Note: the PDK is modified. The flow below ran on IHP SG13G2 with a modified .lib file, in which the cells' delays, pin capacitances and power were randomly rescaled. The results are therefore not those of the original IHP SG13G2. The other PDK files (.lef, .gds, wire RC) are unchanged.

==> src/rtl/spi_pkg.sv <==
// spi_pkg: shared FSM encoding, entry width and default sizing for the SPI receiver
package spi_pkg;
    typedef enum logic {IDLE = 1'b0, SHIFT = 1'b1} state_t;
    localparam int ENTRY_W         = 9;
    localparam int DEF_FIFO_DEPTH  = 4;
    localparam int DEF_SYNC_STAGES = 2;
endpackage

==> src/rtl/spi_rx_fifo.sv <==
// spi_rx_fifo: power-of-two FIFO that accepts a push while full when a pop frees a slot in the same cycle
module spi_rx_fifo #(
    parameter int DEPTH = 4,
    parameter int WIDTH = 9
) (
    input  logic                     clk,
    input  logic                     reset_,
    input  logic                     push,
    input  logic                     pop,
    input  logic [WIDTH-1:0]         wdata,
    output logic [WIDTH-1:0]         rdata,
    output logic                     empty,
    output logic                     full,
    output logic [$clog2(DEPTH):0]   count,
    output logic                     drop
);
    localparam int AW = $clog2(DEPTH);
    localparam int CW = AW + 1;
    logic [WIDTH-1:0] r_mem [DEPTH];
    logic [AW-1:0]    r_wptr;
    logic [AW-1:0]    r_rptr;
    logic [CW-1:0]    r_count;
    logic             w_wr;
    logic             w_rd;
    assign empty = r_count == '0;
    assign full  = r_count == CW'(DEPTH);
    assign w_rd  = pop & ~empty;
    assign w_wr  = push & (~full | pop);
    assign drop  = push & full & ~pop;
    assign rdata = empty ? '0 : r_mem[r_rptr];
    assign count = r_count;
    // pointers wrap naturally at DEPTH since DEPTH is a power of two
    always_ff @(posedge clk or negedge reset_) begin
        if (!reset_) begin
            r_wptr  <= '0;
            r_rptr  <= '0;
            r_count <= '0;
        end else begin
            if (w_wr) r_wptr <= r_wptr + 1'b1;
            if (w_rd) r_rptr <= r_rptr + 1'b1;
            r_count <= r_count + CW'(w_wr) - CW'(w_rd);
        end
    end
    // storage needs no reset: rdata is masked while empty
    always_ff @(posedge clk) begin
        if (w_wr) r_mem[r_wptr] <= wdata;
    end
endmodule

==> src/rtl/spi_rx.sv <==
// spi_rx: SPI slave receiver that queues {dc, byte} entries for a CPU and flags overflow and framing errors
module spi_rx
    import spi_pkg::*;
#(
    parameter int FIFO_DEPTH  = DEF_FIFO_DEPTH,
    parameter int SYNC_STAGES = DEF_SYNC_STAGES
) (
    input  logic                          clk,
    input  logic                          reset_,
    input  logic                          spi_sck,
    input  logic                          spi_cs_,
    input  logic                          spi_sdi,
    input  logic                          spi_dc,
    input  logic                          rd,
    input  logic                          clr,
    output logic [ENTRY_W-1:0]            rdata,
    output logic                          empty,
    output logic                          full,
    output logic [$clog2(FIFO_DEPTH):0]   count,
    output logic                          ovf,
    output logic                          ferr,
    output logic                          busy
);
    logic [3:0]         r_sync [SYNC_STAGES];
    logic               r_sck_d;
    state_t             r_state;
    logic [6:0]         r_shift;
    logic [2:0]         r_bitcnt;
    logic [ENTRY_W-1:0] r_entry;
    logic               r_push;
    logic               r_ovf;
    logic               r_ferr;
    logic               w_sck;
    logic               w_cs;
    logic               w_sdi;
    logic               w_dc;
    logic               w_rise;
    logic               w_drop;
    logic               w_ferr_set;
    assign w_sck      = r_sync[SYNC_STAGES-1][3];
    assign w_cs       = r_sync[SYNC_STAGES-1][2];
    assign w_sdi      = r_sync[SYNC_STAGES-1][1];
    assign w_dc       = r_sync[SYNC_STAGES-1][0];
    assign w_rise     = w_sck & ~r_sck_d;
    assign w_ferr_set = (r_state == SHIFT) & w_cs & (r_bitcnt != 3'd0);
    assign busy       = r_state == SHIFT;
    assign ovf        = r_ovf;
    assign ferr       = r_ferr;
    // synchronise {sck, cs_, sdi, dc}; idle values keep a reset from looking like an edge or a frame
    always_ff @(posedge clk or negedge reset_) begin
        if (!reset_) begin
            for (int i = 0; i < SYNC_STAGES; i++) r_sync[i] <= 4'b1100;
            r_sck_d <= 1'b1;
        end else begin
            r_sync[0] <= {spi_sck, spi_cs_, spi_sdi, spi_dc};
            for (int i = 1; i < SYNC_STAGES; i++) r_sync[i] <= r_sync[i-1];
            r_sck_d <= w_sck;
        end
    end
    // frame FSM: shift on sck rises, latch and push a completed byte, stay in SHIFT until cs_ rises
    always_ff @(posedge clk or negedge reset_) begin
        if (!reset_) begin
            r_state  <= IDLE;
            r_shift  <= '0;
            r_bitcnt <= '0;
            r_entry  <= '0;
            r_push   <= 1'b0;
        end else begin
            r_push <= 1'b0;
            if (r_state == IDLE) begin
                if (!w_cs) begin
                    r_state  <= SHIFT;
                    r_shift  <= '0;
                    r_bitcnt <= '0;
                end
            end else if (w_cs) begin
                r_state  <= IDLE;
                r_bitcnt <= '0;
            end else if (w_rise) begin
                r_shift  <= {r_shift[5:0], w_sdi};
                r_bitcnt <= r_bitcnt + 3'd1;
                if (r_bitcnt == 3'd7) begin
                    r_entry <= {w_dc, r_shift, w_sdi};
                    r_push  <= 1'b1;
                end
            end
        end
    end
    // sticky flags: a set event wins over clr in the same cycle
    always_ff @(posedge clk or negedge reset_) begin
        if (!reset_) begin
            r_ovf  <= 1'b0;
            r_ferr <= 1'b0;
        end else begin
            r_ovf  <= w_drop | (r_ovf & ~clr);
            r_ferr <= w_ferr_set | (r_ferr & ~clr);
        end
    end
    spi_rx_fifo #(
        .DEPTH (FIFO_DEPTH),
        .WIDTH (ENTRY_W)
    ) u_fifo (
        .clk    (clk),
        .reset_ (reset_),
        .push   (r_push),
        .pop    (rd),
        .wdata  (r_entry),
        .rdata  (rdata),
        .empty  (empty),
        .full   (full),
        .count  (count),
        .drop   (w_drop)
    );
endmodule

==> config.mk <==
export PLATFORM = ihp-sg13g2
export DESIGN_NAME = spi_rx
export DESIGN_NICKNAME = d
export VERILOG_FILES = /design/src/rtl/spi_pkg.sv /design/src/rtl/spi_rx_fifo.sv /design/src/rtl/spi_rx.sv
export SDC_FILE = /design/constraint.sdc
export NUM_CORES = 1
export LEC_CHECK = 0
export ABC_AREA = 1
export BUFFER_PORTS_ARGS = -buffer_cell sg13g2_buf_1
export CORE_MARGIN = 20
export CORE_UTILIZATION = 40
export DETAILED_ROUTE_END_ITERATION = 6
export LIB_FILES = /design/modified/sg13g2_stdcell_typ_1p20V_25C.lib
export SYNTH_ARGS = -nofsm -noshare
export SYNTH_HDL_FRONTEND = slang
export SYNTH_SLANG_ARGS = --single-unit
==> constraint.sdc <==
create_clock -name clk -period 1.9 [get_ports clk]
set_input_delay 0.38 -clock clk [delete_from_list [all_inputs] [get_ports clk]]
set_output_delay 0.38 -clock clk [all_outputs]
set_load 0.005 [all_outputs]
==> ihp-sg13g2_excerpts/config.mk <==
# From ihp-sg13g2/config.mk (excerpt)
# A value set with ?= is a default, which the design's own settings replace.
export DONT_USE_CELLS += \
sg13g2_lgcp_1 \
sg13g2_sighold \
sg13g2_slgcp_1 \
sg13g2_dfrbp_2
export MIN_ROUTING_LAYER    ?= Metal2
export MAX_ROUTING_LAYER    ?= Metal5
==> ihp-sg13g2_excerpts/tech.lef <==
# From ihp-sg13g2/lef/sg13g2_tech.lef (excerpt)
LAYER Metal1
  TYPE ROUTING ;
  DIRECTION HORIZONTAL ;
  PITCH 0.42 ;
  WIDTH 0.16 ;
END Metal1
LAYER Metal2
  TYPE ROUTING ;
  DIRECTION VERTICAL ;
  PITCH 0.48 ;
  WIDTH 0.20 ;
END Metal2
LAYER Metal3
  TYPE ROUTING ;
  DIRECTION HORIZONTAL ;
  PITCH 0.42 ;
  WIDTH 0.20 ;
END Metal3
LAYER Metal4
  TYPE ROUTING ;
  DIRECTION VERTICAL ;
  PITCH 0.48 ;
  WIDTH 0.20 ;
END Metal4
LAYER Metal5
  TYPE ROUTING ;
  DIRECTION HORIZONTAL ;
  PITCH 0.42 ;
  WIDTH 0.20 ;
END Metal5
# From ihp-sg13g2/lef/sg13g2_stdcell.lef (excerpt)
SITE CoreSite
  CLASS CORE ;
  SIZE 0.48 BY 3.78 ;
END CoreSite
==> ihp-sg13g2_excerpts/setRC.tcl <==
# From ihp-sg13g2/setRC.tcl (excerpt)
# Resistance in kohm and capacitance in pF, per um of wire. Final timing uses extracted values instead.
set_layer_rc -layer Metal2 -resistance 2.53519E-03 -capacitance 1.69121E-04
set_layer_rc -layer Metal3 -resistance 1.54329E-03 -capacitance 1.82832E-04
set_layer_rc -layer Metal4 -resistance 6.31424E-04 -capacitance 1.66454E-04
set_layer_rc -layer Metal5 -resistance 6.84051E-04 -capacitance 8.57431E-05
set_wire_rc -signal -resistance 2.07259E-03 -capacitance 1.73072E-04
set_wire_rc -clock -resistance 2.48603E-03 -capacitance 1.44812E-04
==> ihp-sg13g2_excerpts/modified/cells.lib <==
/* Modified .lib (not the original IHP SG13G2 values) */
/* Excerpt of the modified library that the flow read. Cells: for some kinds of gate, the type with
   the most total area after synthesis. Some cells of the worst setup path after layout are
   included. Some of that path's arcs have their delay table, with only the index points near the
   path's slews and loads. Where several tables fit an arc's edges, the slowest sets its delay;
   tables that set no delay on this path are left out. Further tables are examples, with their first
   few index points only. Other cells, attributes and tables are omitted. */
/* /design/modified/sg13g2_stdcell_typ_1p20V_25C.lib (modified) */
library (sg13g2_stdcell_typ_1p20V_25C) {
  delay_model : table_lookup;
  capacitive_load_unit (1,pf);
  leakage_power_unit : "1pW";
  time_unit : "1ns";
  voltage_unit : "1V";
  input_threshold_pct_fall : 50;
  input_threshold_pct_rise : 50;
  nom_voltage : 1.2;
  output_threshold_pct_fall : 50;
  output_threshold_pct_rise : 50;
  slew_lower_threshold_pct_fall : 20;
  slew_lower_threshold_pct_rise : 20;
  slew_upper_threshold_pct_fall : 80;
  slew_upper_threshold_pct_rise : 80;
  power_lut_template (POWER_7x7ds1) {
    variable_1 : input_transition_time;
    variable_2 : total_output_net_capacitance;
  }
  lu_table_template (TIMING_DELAY_7x7ds1) {
    variable_1 : input_net_transition;
    variable_2 : total_output_net_capacitance;
  }
  power_lut_template (passive_POWER_7x1ds1) {
    variable_1 : input_transition_time;
  }
  cell (sg13g2_a21oi_1) {
    area : 9.072;
    cell_leakage_power : 117.911;
    pin (Y) {
      direction : "output";
      function : "!((A1*A2)+B1)";
    }
    pin (A1) {
      direction : "input";
      capacitance : 0.00250155;
      rise_capacitance : 0.00247831;
      fall_capacitance : 0.00252479;
    }
    pin (A2) {
      direction : "input";
      capacitance : 0.00253108;
      rise_capacitance : 0.00256953;
      fall_capacitance : 0.00249262;
    }
    pin (B1) {
      direction : "input";
      capacitance : 0.00238898;
      rise_capacitance : 0.0024475;
      fall_capacitance : 0.00233047;
    }
  }
  cell (sg13g2_a21oi_2) {
    area : 14.5152;
    pin (Y) {
      direction : "output";
      function : "!((A1*A2)+B1)";
      timing () {
        related_pin : "B1";
        timing_sense : negative_unate;
        timing_type : combinational;
        when : "(A1 * !A2)";
        cell_fall (TIMING_DELAY_7x7ds1) {
          index_1 ("0.0186, 0.0966, 0.174");
          index_2 ("0.001, 0.0468, 0.078");
          values ( \
            "0.0306621, 0.113082, 0.166034", \
            "0.0603775, 0.183582, 0.241156", \
            "0.0761847, 0.236204, 0.303899" \
          );
        }
      }
    }
    pin (A1) {
      direction : "input";
      capacitance : 0.00482482;
      rise_capacitance : 0.00477923;
      fall_capacitance : 0.00487041;
    }
    pin (A2) {
      direction : "input";
      capacitance : 0.00504663;
      rise_capacitance : 0.00512223;
      fall_capacitance : 0.00497104;
    }
    pin (B1) {
      direction : "input";
      capacitance : 0.00468129;
      rise_capacitance : 0.00479877;
      fall_capacitance : 0.0045638;
    }
  }
  cell (sg13g2_and2_1) {
    area : 9.072;
    cell_leakage_power : 107.336;
    pin (X) {
      direction : "output";
      function : "(A*B)";
      timing () {
        related_pin : "A";
        timing_sense : positive_unate;
        timing_type : combinational;
        cell_rise (TIMING_DELAY_7x7ds1) {
          index_1 ("0.0186, 0.0966, 0.174");
          index_2 ("0.001, 0.0234");
          values ( \
            "0.0901646, 0.183712", \
            "0.133943, 0.228813", \
            "0.162671, 0.258665" \
          );
        }
      }
    }
    pin (A) {
      direction : "input";
      capacitance : 0.00233916;
      rise_capacitance : 0.00234082;
      fall_capacitance : 0.00233748;
    }
    pin (B) {
      direction : "input";
      capacitance : 0.00233323;
      rise_capacitance : 0.00238234;
      fall_capacitance : 0.00228412;
    }
  }
  cell (sg13g2_buf_1) {
    area : 7.2576;
    cell_leakage_power : 145.618;
    pin (X) {
      direction : "output";
      function : "A";
      timing () {
        related_pin : "A";
        timing_sense : positive_unate;
        timing_type : combinational;
        cell_fall (TIMING_DELAY_7x7ds1) {
          index_1 ("0.0966, 0.174");
          index_2 ("0.001, 0.0234");
          values ( \
            "0.13506, 0.224575", \
            "0.166565, 0.258273" \
          );
        }
      }
    }
    pin (A) {
      direction : "input";
      capacitance : 0.00237656;
      rise_capacitance : 0.00240737;
      fall_capacitance : 0.00234575;
    }
  }
  cell (sg13g2_buf_2) {
    area : 9.072;
    pin (X) {
      direction : "output";
      function : "A";
      timing () {
        related_pin : "A";
        timing_sense : positive_unate;
        timing_type : combinational;
        cell_rise (TIMING_DELAY_7x7ds1) {
          index_1 ("0.174, 0.3294, 0.6408");
          index_2 ("0.001, 0.0468, 0.078");
          values ( \
            "0.186018, 0.300878, 0.370057", \
            "0.241411, 0.362953, 0.431005", \
            "0.31748, 0.454643, 0.521981" \
          );
        }
      }
    }
    pin (A) {
      direction : "input";
      capacitance : 0.00275022;
      rise_capacitance : 0.00279615;
      fall_capacitance : 0.0027043;
    }
  }
  cell (sg13g2_dfrbpq_1) {
    area : 48.9888;
    cell_leakage_power : 372.677;
    pin (Q) {
      direction : "output";
      function : "IQ";
    }
    pin (CLK) {
      direction : "input";
      capacitance : 0.00288047;
      rise_capacitance : 0.00308812;
      fall_capacitance : 0.0026382;
      internal_power () {
        rise_power (passive_POWER_7x1ds1) {
          index_1 ("0.0186, 0.0966, 0.174");
          values ( \
            "0.00950025, 0.00916803, 0.00919073" \
          );
        }
      }
    }
    pin (D) {
      direction : "input";
      capacitance : 0.0014764;
      rise_capacitance : 0.00146591;
      fall_capacitance : 0.00148691;
    }
    pin (RESET_B) {
      direction : "input";
      capacitance : 0.00529013;
      rise_capacitance : 0.00530045;
      fall_capacitance : 0.00528152;
    }
    ff (IQ,IQN) {
      clear : "RESET_B'";
      clocked_on : "CLK";
      next_state : "D";
    }
  }
  cell (sg13g2_dfrbpq_2) {
    area : 50.8032;
    pin (Q) {
      direction : "output";
      function : "IQ";
      timing () {
        related_pin : "CLK";
        timing_sense : non_unate;
        timing_type : rising_edge;
        cell_fall (TIMING_DELAY_7x7ds1) {
          index_1 ("0.0186, 0.0966");
          index_2 ("0.001, 0.0468, 0.078");
          values ( \
            "0.220171, 0.302503, 0.348781", \
            "0.269772, 0.35201, 0.398338" \
          );
        }
      }
    }
    pin (CLK) {
      direction : "input";
      capacitance : 0.00289022;
      rise_capacitance : 0.00309823;
      fall_capacitance : 0.00264754;
    }
    pin (D) {
      direction : "input";
      capacitance : 0.00148021;
      rise_capacitance : 0.00146986;
      fall_capacitance : 0.00149057;
    }
    pin (RESET_B) {
      direction : "input";
      capacitance : 0.00533595;
      rise_capacitance : 0.00534672;
      fall_capacitance : 0.00532697;
    }
    ff (IQ,IQN) {
      clear : "RESET_B'";
      clocked_on : "CLK";
      next_state : "D";
    }
  }
  cell (sg13g2_inv_1) {
    area : 5.4432;
    cell_leakage_power : 80.0141;
    pin (Y) {
      direction : "output";
      function : "!(A)";
      timing () {
        related_pin : "A";
        timing_sense : negative_unate;
        timing_type : combinational;
        cell_rise (TIMING_DELAY_7x7ds1) {
          index_1 ("0.0186, 0.0966, 0.174");
          index_2 ("0.001, 0.0234");
          values ( \
            "0.0355769, 0.146872", \
            "0.0689118, 0.220366", \
            "0.0855646, 0.278582" \
          );
        }
      }
    }
    pin (A) {
      direction : "input";
      capacitance : 0.0029248;
      rise_capacitance : 0.00297758;
      fall_capacitance : 0.00287202;
    }
  }
  cell (sg13g2_mux2_1) {
    area : 18.144;
    cell_leakage_power : 300.534;
    pin (X) {
      direction : "output";
      function : "(!S*A0)+(S*A1)";
      timing () {
        related_pin : "A0";
        timing_sense : positive_unate;
        timing_type : combinational;
        cell_rise (TIMING_DELAY_7x7ds1) {
          index_1 ("0.0186, 0.0966");
          index_2 ("0.001, 0.0234");
          values ( \
            "0.0964255, 0.182619", \
            "0.13977, 0.226369" \
          );
        }
      }
    }
    pin (A0) {
      direction : "input";
      capacitance : 0.00216883;
      rise_capacitance : 0.00220195;
      fall_capacitance : 0.0021357;
    }
    pin (A1) {
      direction : "input";
      capacitance : 0.00225;
      rise_capacitance : 0.00228298;
      fall_capacitance : 0.00221701;
    }
    pin (S) {
      direction : "input";
      capacitance : 0.00393924;
      rise_capacitance : 0.00397534;
      fall_capacitance : 0.00390314;
    }
  }
  cell (sg13g2_nand2_1) {
    area : 7.2576;
    cell_leakage_power : 95.8698;
    pin (Y) {
      direction : "output";
      function : "!(A*B)";
      internal_power () {
        related_pin : "B";
        rise_power (POWER_7x7ds1) {
          index_1 ("0.0186, 0.0966");
          index_2 ("0.001, 0.0234");
          values ( \
            "0.00161125, 0.00173311", \
            "0.00148524, 0.00162067" \
          );
        }
      }
    }
    pin (A) {
      direction : "input";
      capacitance : 0.00303023;
      rise_capacitance : 0.00307402;
      fall_capacitance : 0.00298643;
    }
    pin (B) {
      direction : "input";
      capacitance : 0.00312703;
      rise_capacitance : 0.00325083;
      fall_capacitance : 0.00300321;
    }
  }
  cell (sg13g2_nand2b_1) {
    area : 9.072;
    pin (Y) {
      direction : "output";
      function : "!(!A_N*B)";
      timing () {
        related_pin : "A_N";
        timing_sense : positive_unate;
        timing_type : combinational;
        cell_fall (TIMING_DELAY_7x7ds1) {
          index_1 ("0.0186, 0.0966, 0.174");
          index_2 ("0.001, 0.0234, 0.039");
          values ( \
            "0.103999, 0.263419, 0.36979", \
            "0.157464, 0.317868, 0.424495", \
            "0.190634, 0.351532, 0.458162" \
          );
        }
      }
    }
    pin (A_N) {
      direction : "input";
      capacitance : 0.00235429;
      rise_capacitance : 0.00238571;
      fall_capacitance : 0.00232287;
    }
    pin (B) {
      direction : "input";
      capacitance : 0.00317664;
      rise_capacitance : 0.0033009;
      fall_capacitance : 0.00305239;
    }
  }
  cell (sg13g2_nor2_1) {
    area : 7.2576;
    cell_leakage_power : 62.1926;
    pin (Y) {
      direction : "output";
      function : "!(A+B)";
    }
    pin (A) {
      direction : "input";
      capacitance : 0.00270621;
      rise_capacitance : 0.00268084;
      fall_capacitance : 0.00273157;
    }
    pin (B) {
      direction : "input";
      capacitance : 0.00259796;
      rise_capacitance : 0.00266357;
      fall_capacitance : 0.00253235;
    }
  }
  cell (sg13g2_nor2_2) {
    area : 10.8864;
    pin (Y) {
      direction : "output";
      function : "!(A+B)";
      timing () {
        related_pin : "B";
        timing_sense : negative_unate;
        timing_type : combinational;
        cell_rise (TIMING_DELAY_7x7ds1) {
          index_1 ("0.0966, 0.174");
          index_2 ("0.001, 0.0234");
          values ( \
            "0.0964638, 0.249163", \
            "0.116213, 0.302216" \
          );
        }
      }
    }
    pin (A) {
      direction : "input";
      capacitance : 0.00516495;
      rise_capacitance : 0.00512426;
      fall_capacitance : 0.00520565;
    }
    pin (B) {
      direction : "input";
      capacitance : 0.00498784;
      rise_capacitance : 0.0051185;
      fall_capacitance : 0.00485718;
    }
  }
  cell (sg13g2_o21ai_1) {
    area : 9.072;
    cell_leakage_power : 103.845;
    pin (Y) {
      direction : "output";
      function : "!((A1+A2)*B1)";
      timing () {
        related_pin : "A1";
        timing_sense : negative_unate;
        timing_type : combinational;
        cell_rise (TIMING_DELAY_7x7ds1) {
          index_1 ("0.0186, 0.0966");
          index_2 ("0.001, 0.0234");
          values ( \
            "0.121652, 0.407001", \
            "0.173534, 0.465978" \
          );
        }
      }
      internal_power () {
        related_pin : "B1";
        rise_power (POWER_7x7ds1) {
          index_1 ("0.0186, 0.0966");
          index_2 ("0.001, 0.0234");
          values ( \
            "0.001519, 0.00197964", \
            "0.00138144, 0.00176794" \
          );
        }
      }
    }
    pin (A1) {
      direction : "input";
      capacitance : 0.00323669;
      rise_capacitance : 0.00332561;
      fall_capacitance : 0.00314776;
    }
    pin (A2) {
      direction : "input";
      capacitance : 0.00320698;
      rise_capacitance : 0.00338644;
      fall_capacitance : 0.00302751;
    }
    pin (B1) {
      direction : "input";
      capacitance : 0.00308124;
      rise_capacitance : 0.00316764;
      fall_capacitance : 0.00299485;
    }
  }
  cell (sg13g2_tiehi) {
    area : 7.2576;
    cell_leakage_power : 47.0335;
    pin (L_HI) {
      direction : "output";
      function : "1";
    }
  }
  cell (sg13g2_xnor2_1) {
    area : 14.5152;
    cell_leakage_power : 218.139;
    pin (Y) {
      direction : "output";
      function : "!(A^B)";
      timing () {
        related_pin : "A";
        timing_sense : non_unate;
        timing_type : combinational;
        cell_rise (TIMING_DELAY_7x7ds1) {
          index_1 ("0.0186, 0.0966");
          index_2 ("0.001, 0.0234, 0.039");
          values ( \
            "0.0592917, 0.203192, 0.301218", \
            "0.0893122, 0.238255, 0.336678" \
          );
        }
      }
    }
    pin (A) {
      direction : "input";
      capacitance : 0.004385;
      rise_capacitance : 0.00441088;
      fall_capacitance : 0.00435911;
    }
    pin (B) {
      direction : "input";
      capacitance : 0.00396888;
      rise_capacitance : 0.0039855;
      fall_capacitance : 0.00395227;
    }
  }
}
Results with the modified .lib:
# Use of the excerpt's cells after synthesis
[synth_cells_by_type]
columns = ["cell", "n", "area_um2"]
rows = [
  ["dfrbpq_1", 75, 3674.2],
  ["nand2_1", 126, 914.5],
  ["o21ai_1", 28, 254.0],
  ["a21oi_1", 21, 190.5],
  ["nand2b_1", 20, 181.4],
  ["inv_1", 32, 174.2],
  ["xnor2_1", 7, 101.6],
  ["buf_1", 9, 65.3],
  ["nor2_1", 7, 50.8],
  ["nor2_2", 4, 43.5],
  ["mux2_1", 2, 36.3],
  ["a21oi_2", 1, 14.5],
  ["and2_1", 1, 9.1],
  ["tiehi", 1, 7.3],
  ["types not in the excerpt (11)", 32, 341.1],
  ["all cells", 366, 6058.3],
]

# Worst setup path after layout, arc by arc
# With extracted wires. A load is pins plus wire; the timer also models wire resistance, so a delay can differ from the table's value at that load.
[layout_path_start]
path_kind = "register -> output"
launch_clock_arrival_ns = 0.5792
[layout_arcs]
columns = ["cell", "pins", "edge_in_out", "input_wire_delay_ns", "input_slew_ns", "fanout", "output_load_pF", "cell_delay_ns"]
rows = [
  ["dfrbpq_2", "CLK -> Q", "rise -> fall", 0.0000, 0.0633, 2, 0.0152, 0.2740],
  ["nand2b_1", "A_N -> Y", "fall -> fall", 0.0002, 0.0479, 2, 0.0114, 0.1981],
  ["nor2_2", "B -> Y", "fall -> rise", 0.0002, 0.1293, 3, 0.0206, 0.2504],
  ["buf_2", "A -> X", "rise -> rise", 0.0002, 0.2177, 2, 0.0165, 0.2409],
  ["a21oi_2", "B1 -> Y", "rise -> fall", 0.0003, 0.0796, 1, 0.0070, 0.0689],
  ["buf_1", "A -> X", "fall -> fall", 0.0001, 0.1006, 1, 0.0080, 0.1645],
]
[layout_capture]
arrival_time_ns = 1.7771
required_time_ns = 1.5200
setup_slack_ns = -0.2571

Results with the modified .lib:
==> flow_summary.ini <==
[clock_tree]
clkSinkCount = 75
cts_buffers = 17
clk_latency_ns = 0.58
root_buffer = buf_4
cts_tree = built
cts.path.max_buffers = 2
path_clk_slew_ns = 0.06
htreeDepth = 4

[finish]
final_nets = 510
multi_input_area_sq_um = 2350
num_antenna_cells = 0
regArea_sq_um = 3680
drive_gt1_share_pct = 26.5
n_fill_cell = 766
area_delta_synth_final_pct = 32.0
stdcell_count = 505

[worst_setup_path]
critPathMaxStageDelay_ns = 0.27
cp.required_ns = 1.52
cp-end-kind = output port
arrival_ns = 1.78
critPathKind = register to output port
cp_slowest_cell = dfrbpq_2
cp-start-kind = register
cp_max_fo = 3
crit_chain = nand2b_1, nor2_2, buf_2, a21oi_2, buf_1

[global_route]
grt_pass1_vias = 2729
grt_pass1_wl_mm = 16.6
antenna_found_initial = 0
gr-total-overflow = 0
grt_max_degree = 17
grt.total_usage_pct = 5.57

[logic_synthesis]
yosysWarnings = 1
synth.distinct_cells = 25
synth_top_cell_area_share_pct = 60.6
synth-seq-cells = 75
synthCells = 366
yosysSeqAreaShare_pct = 60.6
ys_top_cells_by_area = dfrbpq_1 (61%), nand2_1 (15%), o21ai_1 (4.2%), a21oi_1 (3.1%), nand2b_1 (3.0%)
synth_area_per_cell_sq_um = 16.6
yosys.area.top_type = dfrbpq_1
syn_area_sq_um = 6060

[die]
num_rows = 31
tap_cells = 0
start_util_pct = 42.1
die_x_microns = 163
fp.dieArea_sq_um = 26600
boundaryPins = 25
core_area_sq_um = 14400
die_h_microns = 163

[sta]
setup-violations-final = 39
worst_pin_slew_ns = 0.362
period_share_pct = 114
rsz0062_at_grt = yes
whs_ns = 0.0903
relSlewSlack_pct = 85.6
fmax_mhz = 464
period_needed_ns = 2.16
finalHoldViolations = 0
fin_setup_tns_ns = -4.43
slew_viol_final = 0
fin_skew_ns = 0.00771
drv_fanout = 1
finalWorstSetupSlack_ns = -0.257

[placed_design]
dp.cells = 453
hpwl_mm = 7.52
globalplace.congestion = 0.476
port_buffers = 24
place_ws_ns = -0.183

[detailed_routing]
drtIter0Drc = 158
ant_nets = 0
routed_wirelength_mm = 10.7
first_pass_iters = 4
num_vias = 2666
drc = 0
wl_per_cell_microns = 21.2
viasPerCell = 5.28

[hold_path]
hold_class = primary input to register

[flow_run]
maxCapViolCount = 0

[power]
power.density_nw_per_um2 = 508
power_w = 0.00406
p_seq_share_pct = 48.8
leakage_nw = 394
ir_drop_v = 0.0119
swShare_pct = 23.2
p_int_w = 0.00312
power.switching_w = 0.000941
clkPwrFrac_pct = 27.6
comb_power_share_pct = 23.7

[outcome]
violations = fanout limit, setup timing
outcome = finished with violations
cell usage after synthesis:
master    number
nand2_1      126
dfrbpq_1      75
inv_1         32
o21ai_1       28
a21oi_1       21
nand2b_1      20
nand3_1       16
buf_1          9
nor2_1         7
xnor2_1        7
nor2_2         4
nand2_2        3
nor2b_1        3
mux2_1         2
nor3_1         2
nor3_2         2
a21oi_2        1
and2_1         1
buf_4          1
inv_4          1
inv_8          1
nand2b_2       1
nand3b_1       1
tiehi          1
xor2_1         1
final timing paths:
path                                      start                 end  slack (ns)  depth (start not counted)
worst max-delay path            u_fifo.count[1]            rdata[5]       -0.26                          5
worst min-delay path                        clr                ferr        0.09                          2
worst max register to register  u_fifo.count[2]  u_fifo.r_mem[2][5]       -0.25                         10
worst min register to register        r_sync[4]           r_sync[0]        0.27                          0
max in group asynchronous                reset_    u_fifo.r_rptr[0]        1.06                          2
min in group asynchronous                reset_         r_bitcnt[1]        0.37                          1
layout by cell type, fill, tap and decap left out, drive strengths merged:
cell,instances
xor2,1
nand3,16
a21oi,22
nor2b,3
o21ai,28
nor3,4
tiehi,36
nand2,129
dfrbpq,75
xnor2,7
nand3b,1
dlygate4sd3,4
buf,105
nor2,11
and2,1
nand2b,21
inv,39
mux2,2
cell type report:
| type | instances | share of cell area [%] |
|---|---|---|
| flip-flops and latches | 75 | 46.1 |
| multi-input cells | 246 | 29.4 |
| repair buffers | 92 | 13.3 |
| clock buffers | 17 | 4.90 |
| tie cells | 36 | 3.27 |
| inverters | 34 | 2.75 |
| clock inverters | 5 | 0.340 |
power by group through the flow:
stage	clock (W)	sequential (W)	combinational [W]
global route	0.00122	0.00199	0.00107
CTS	0.00114	0.00197	0.000898
floorplan	0	0.00199	0.000373
finish	0.00112	0.00198	0.000961
detailed placement	0	0.00200	0.000688
global placement	0	0.00199	0.000674
per-layer routing:
| metal | track usage [%] | part of all wire (%) | routed length, microns |
|---|---|---|---|
| Metal5 | 0 | 0 | 0 |
| Metal2 | 14.4 | 57 | 6160 |
| Metal4 | 0 | 2.1 | 226 |
| Metal3 | 8.55 | 40 | 4340 |
state kept, by name, indices dropped and copies added, names as in the netlist:
signal and cells:
r_push 1, ferr 1, r_sck_d 1, u_fifo.count 3, r_bitcnt 3, ovf 1
u_fifo.r_wptr 2, u_fifo.r_rptr 2, busy 1, r_entry 9, r_shift 7, r_sync 8
u_fifo.r_mem 36
per-stage QoR:
stage	utilization (%)	area, sq um
2_1_floorplan	-	6310
3_3_place_gp	47.5	6840
3_5_place_dp	47.5	6840
4_1_cts	52.7	7580
5_1_grt	55.5	8000
6_report	55.5	8000
repair_timing:
item                       in CTS  in global routing
setup buffers                  14                 18
gates resized for setup        27                 78
hold buffers                    4                  0
hold endpoints to repair        4                  0
pin swaps                       2                 13
setup endpoints to repair      10                 49
critical path: cells and delay by family (launching register included):
family / cells / cell delay (ns)
buffers and inverters: 2 / 0.40
and+or+nand+nor: 2 / 0.45
AOI/OAI and AO/OA: 1 / 0.07
DFF: 1 / 0.27
logic make-up after synthesis:
family,share of synthesized area (%)
AO/OA/AOI/OAI,7.58
XOR/XNOR,1.92
buffers and inverters,4.67
flip-flops,60.6
multiplexers,0.599
other,0.120
AND/OR/NAND/NOR,24.5
(Power assumes the default switching activity.)
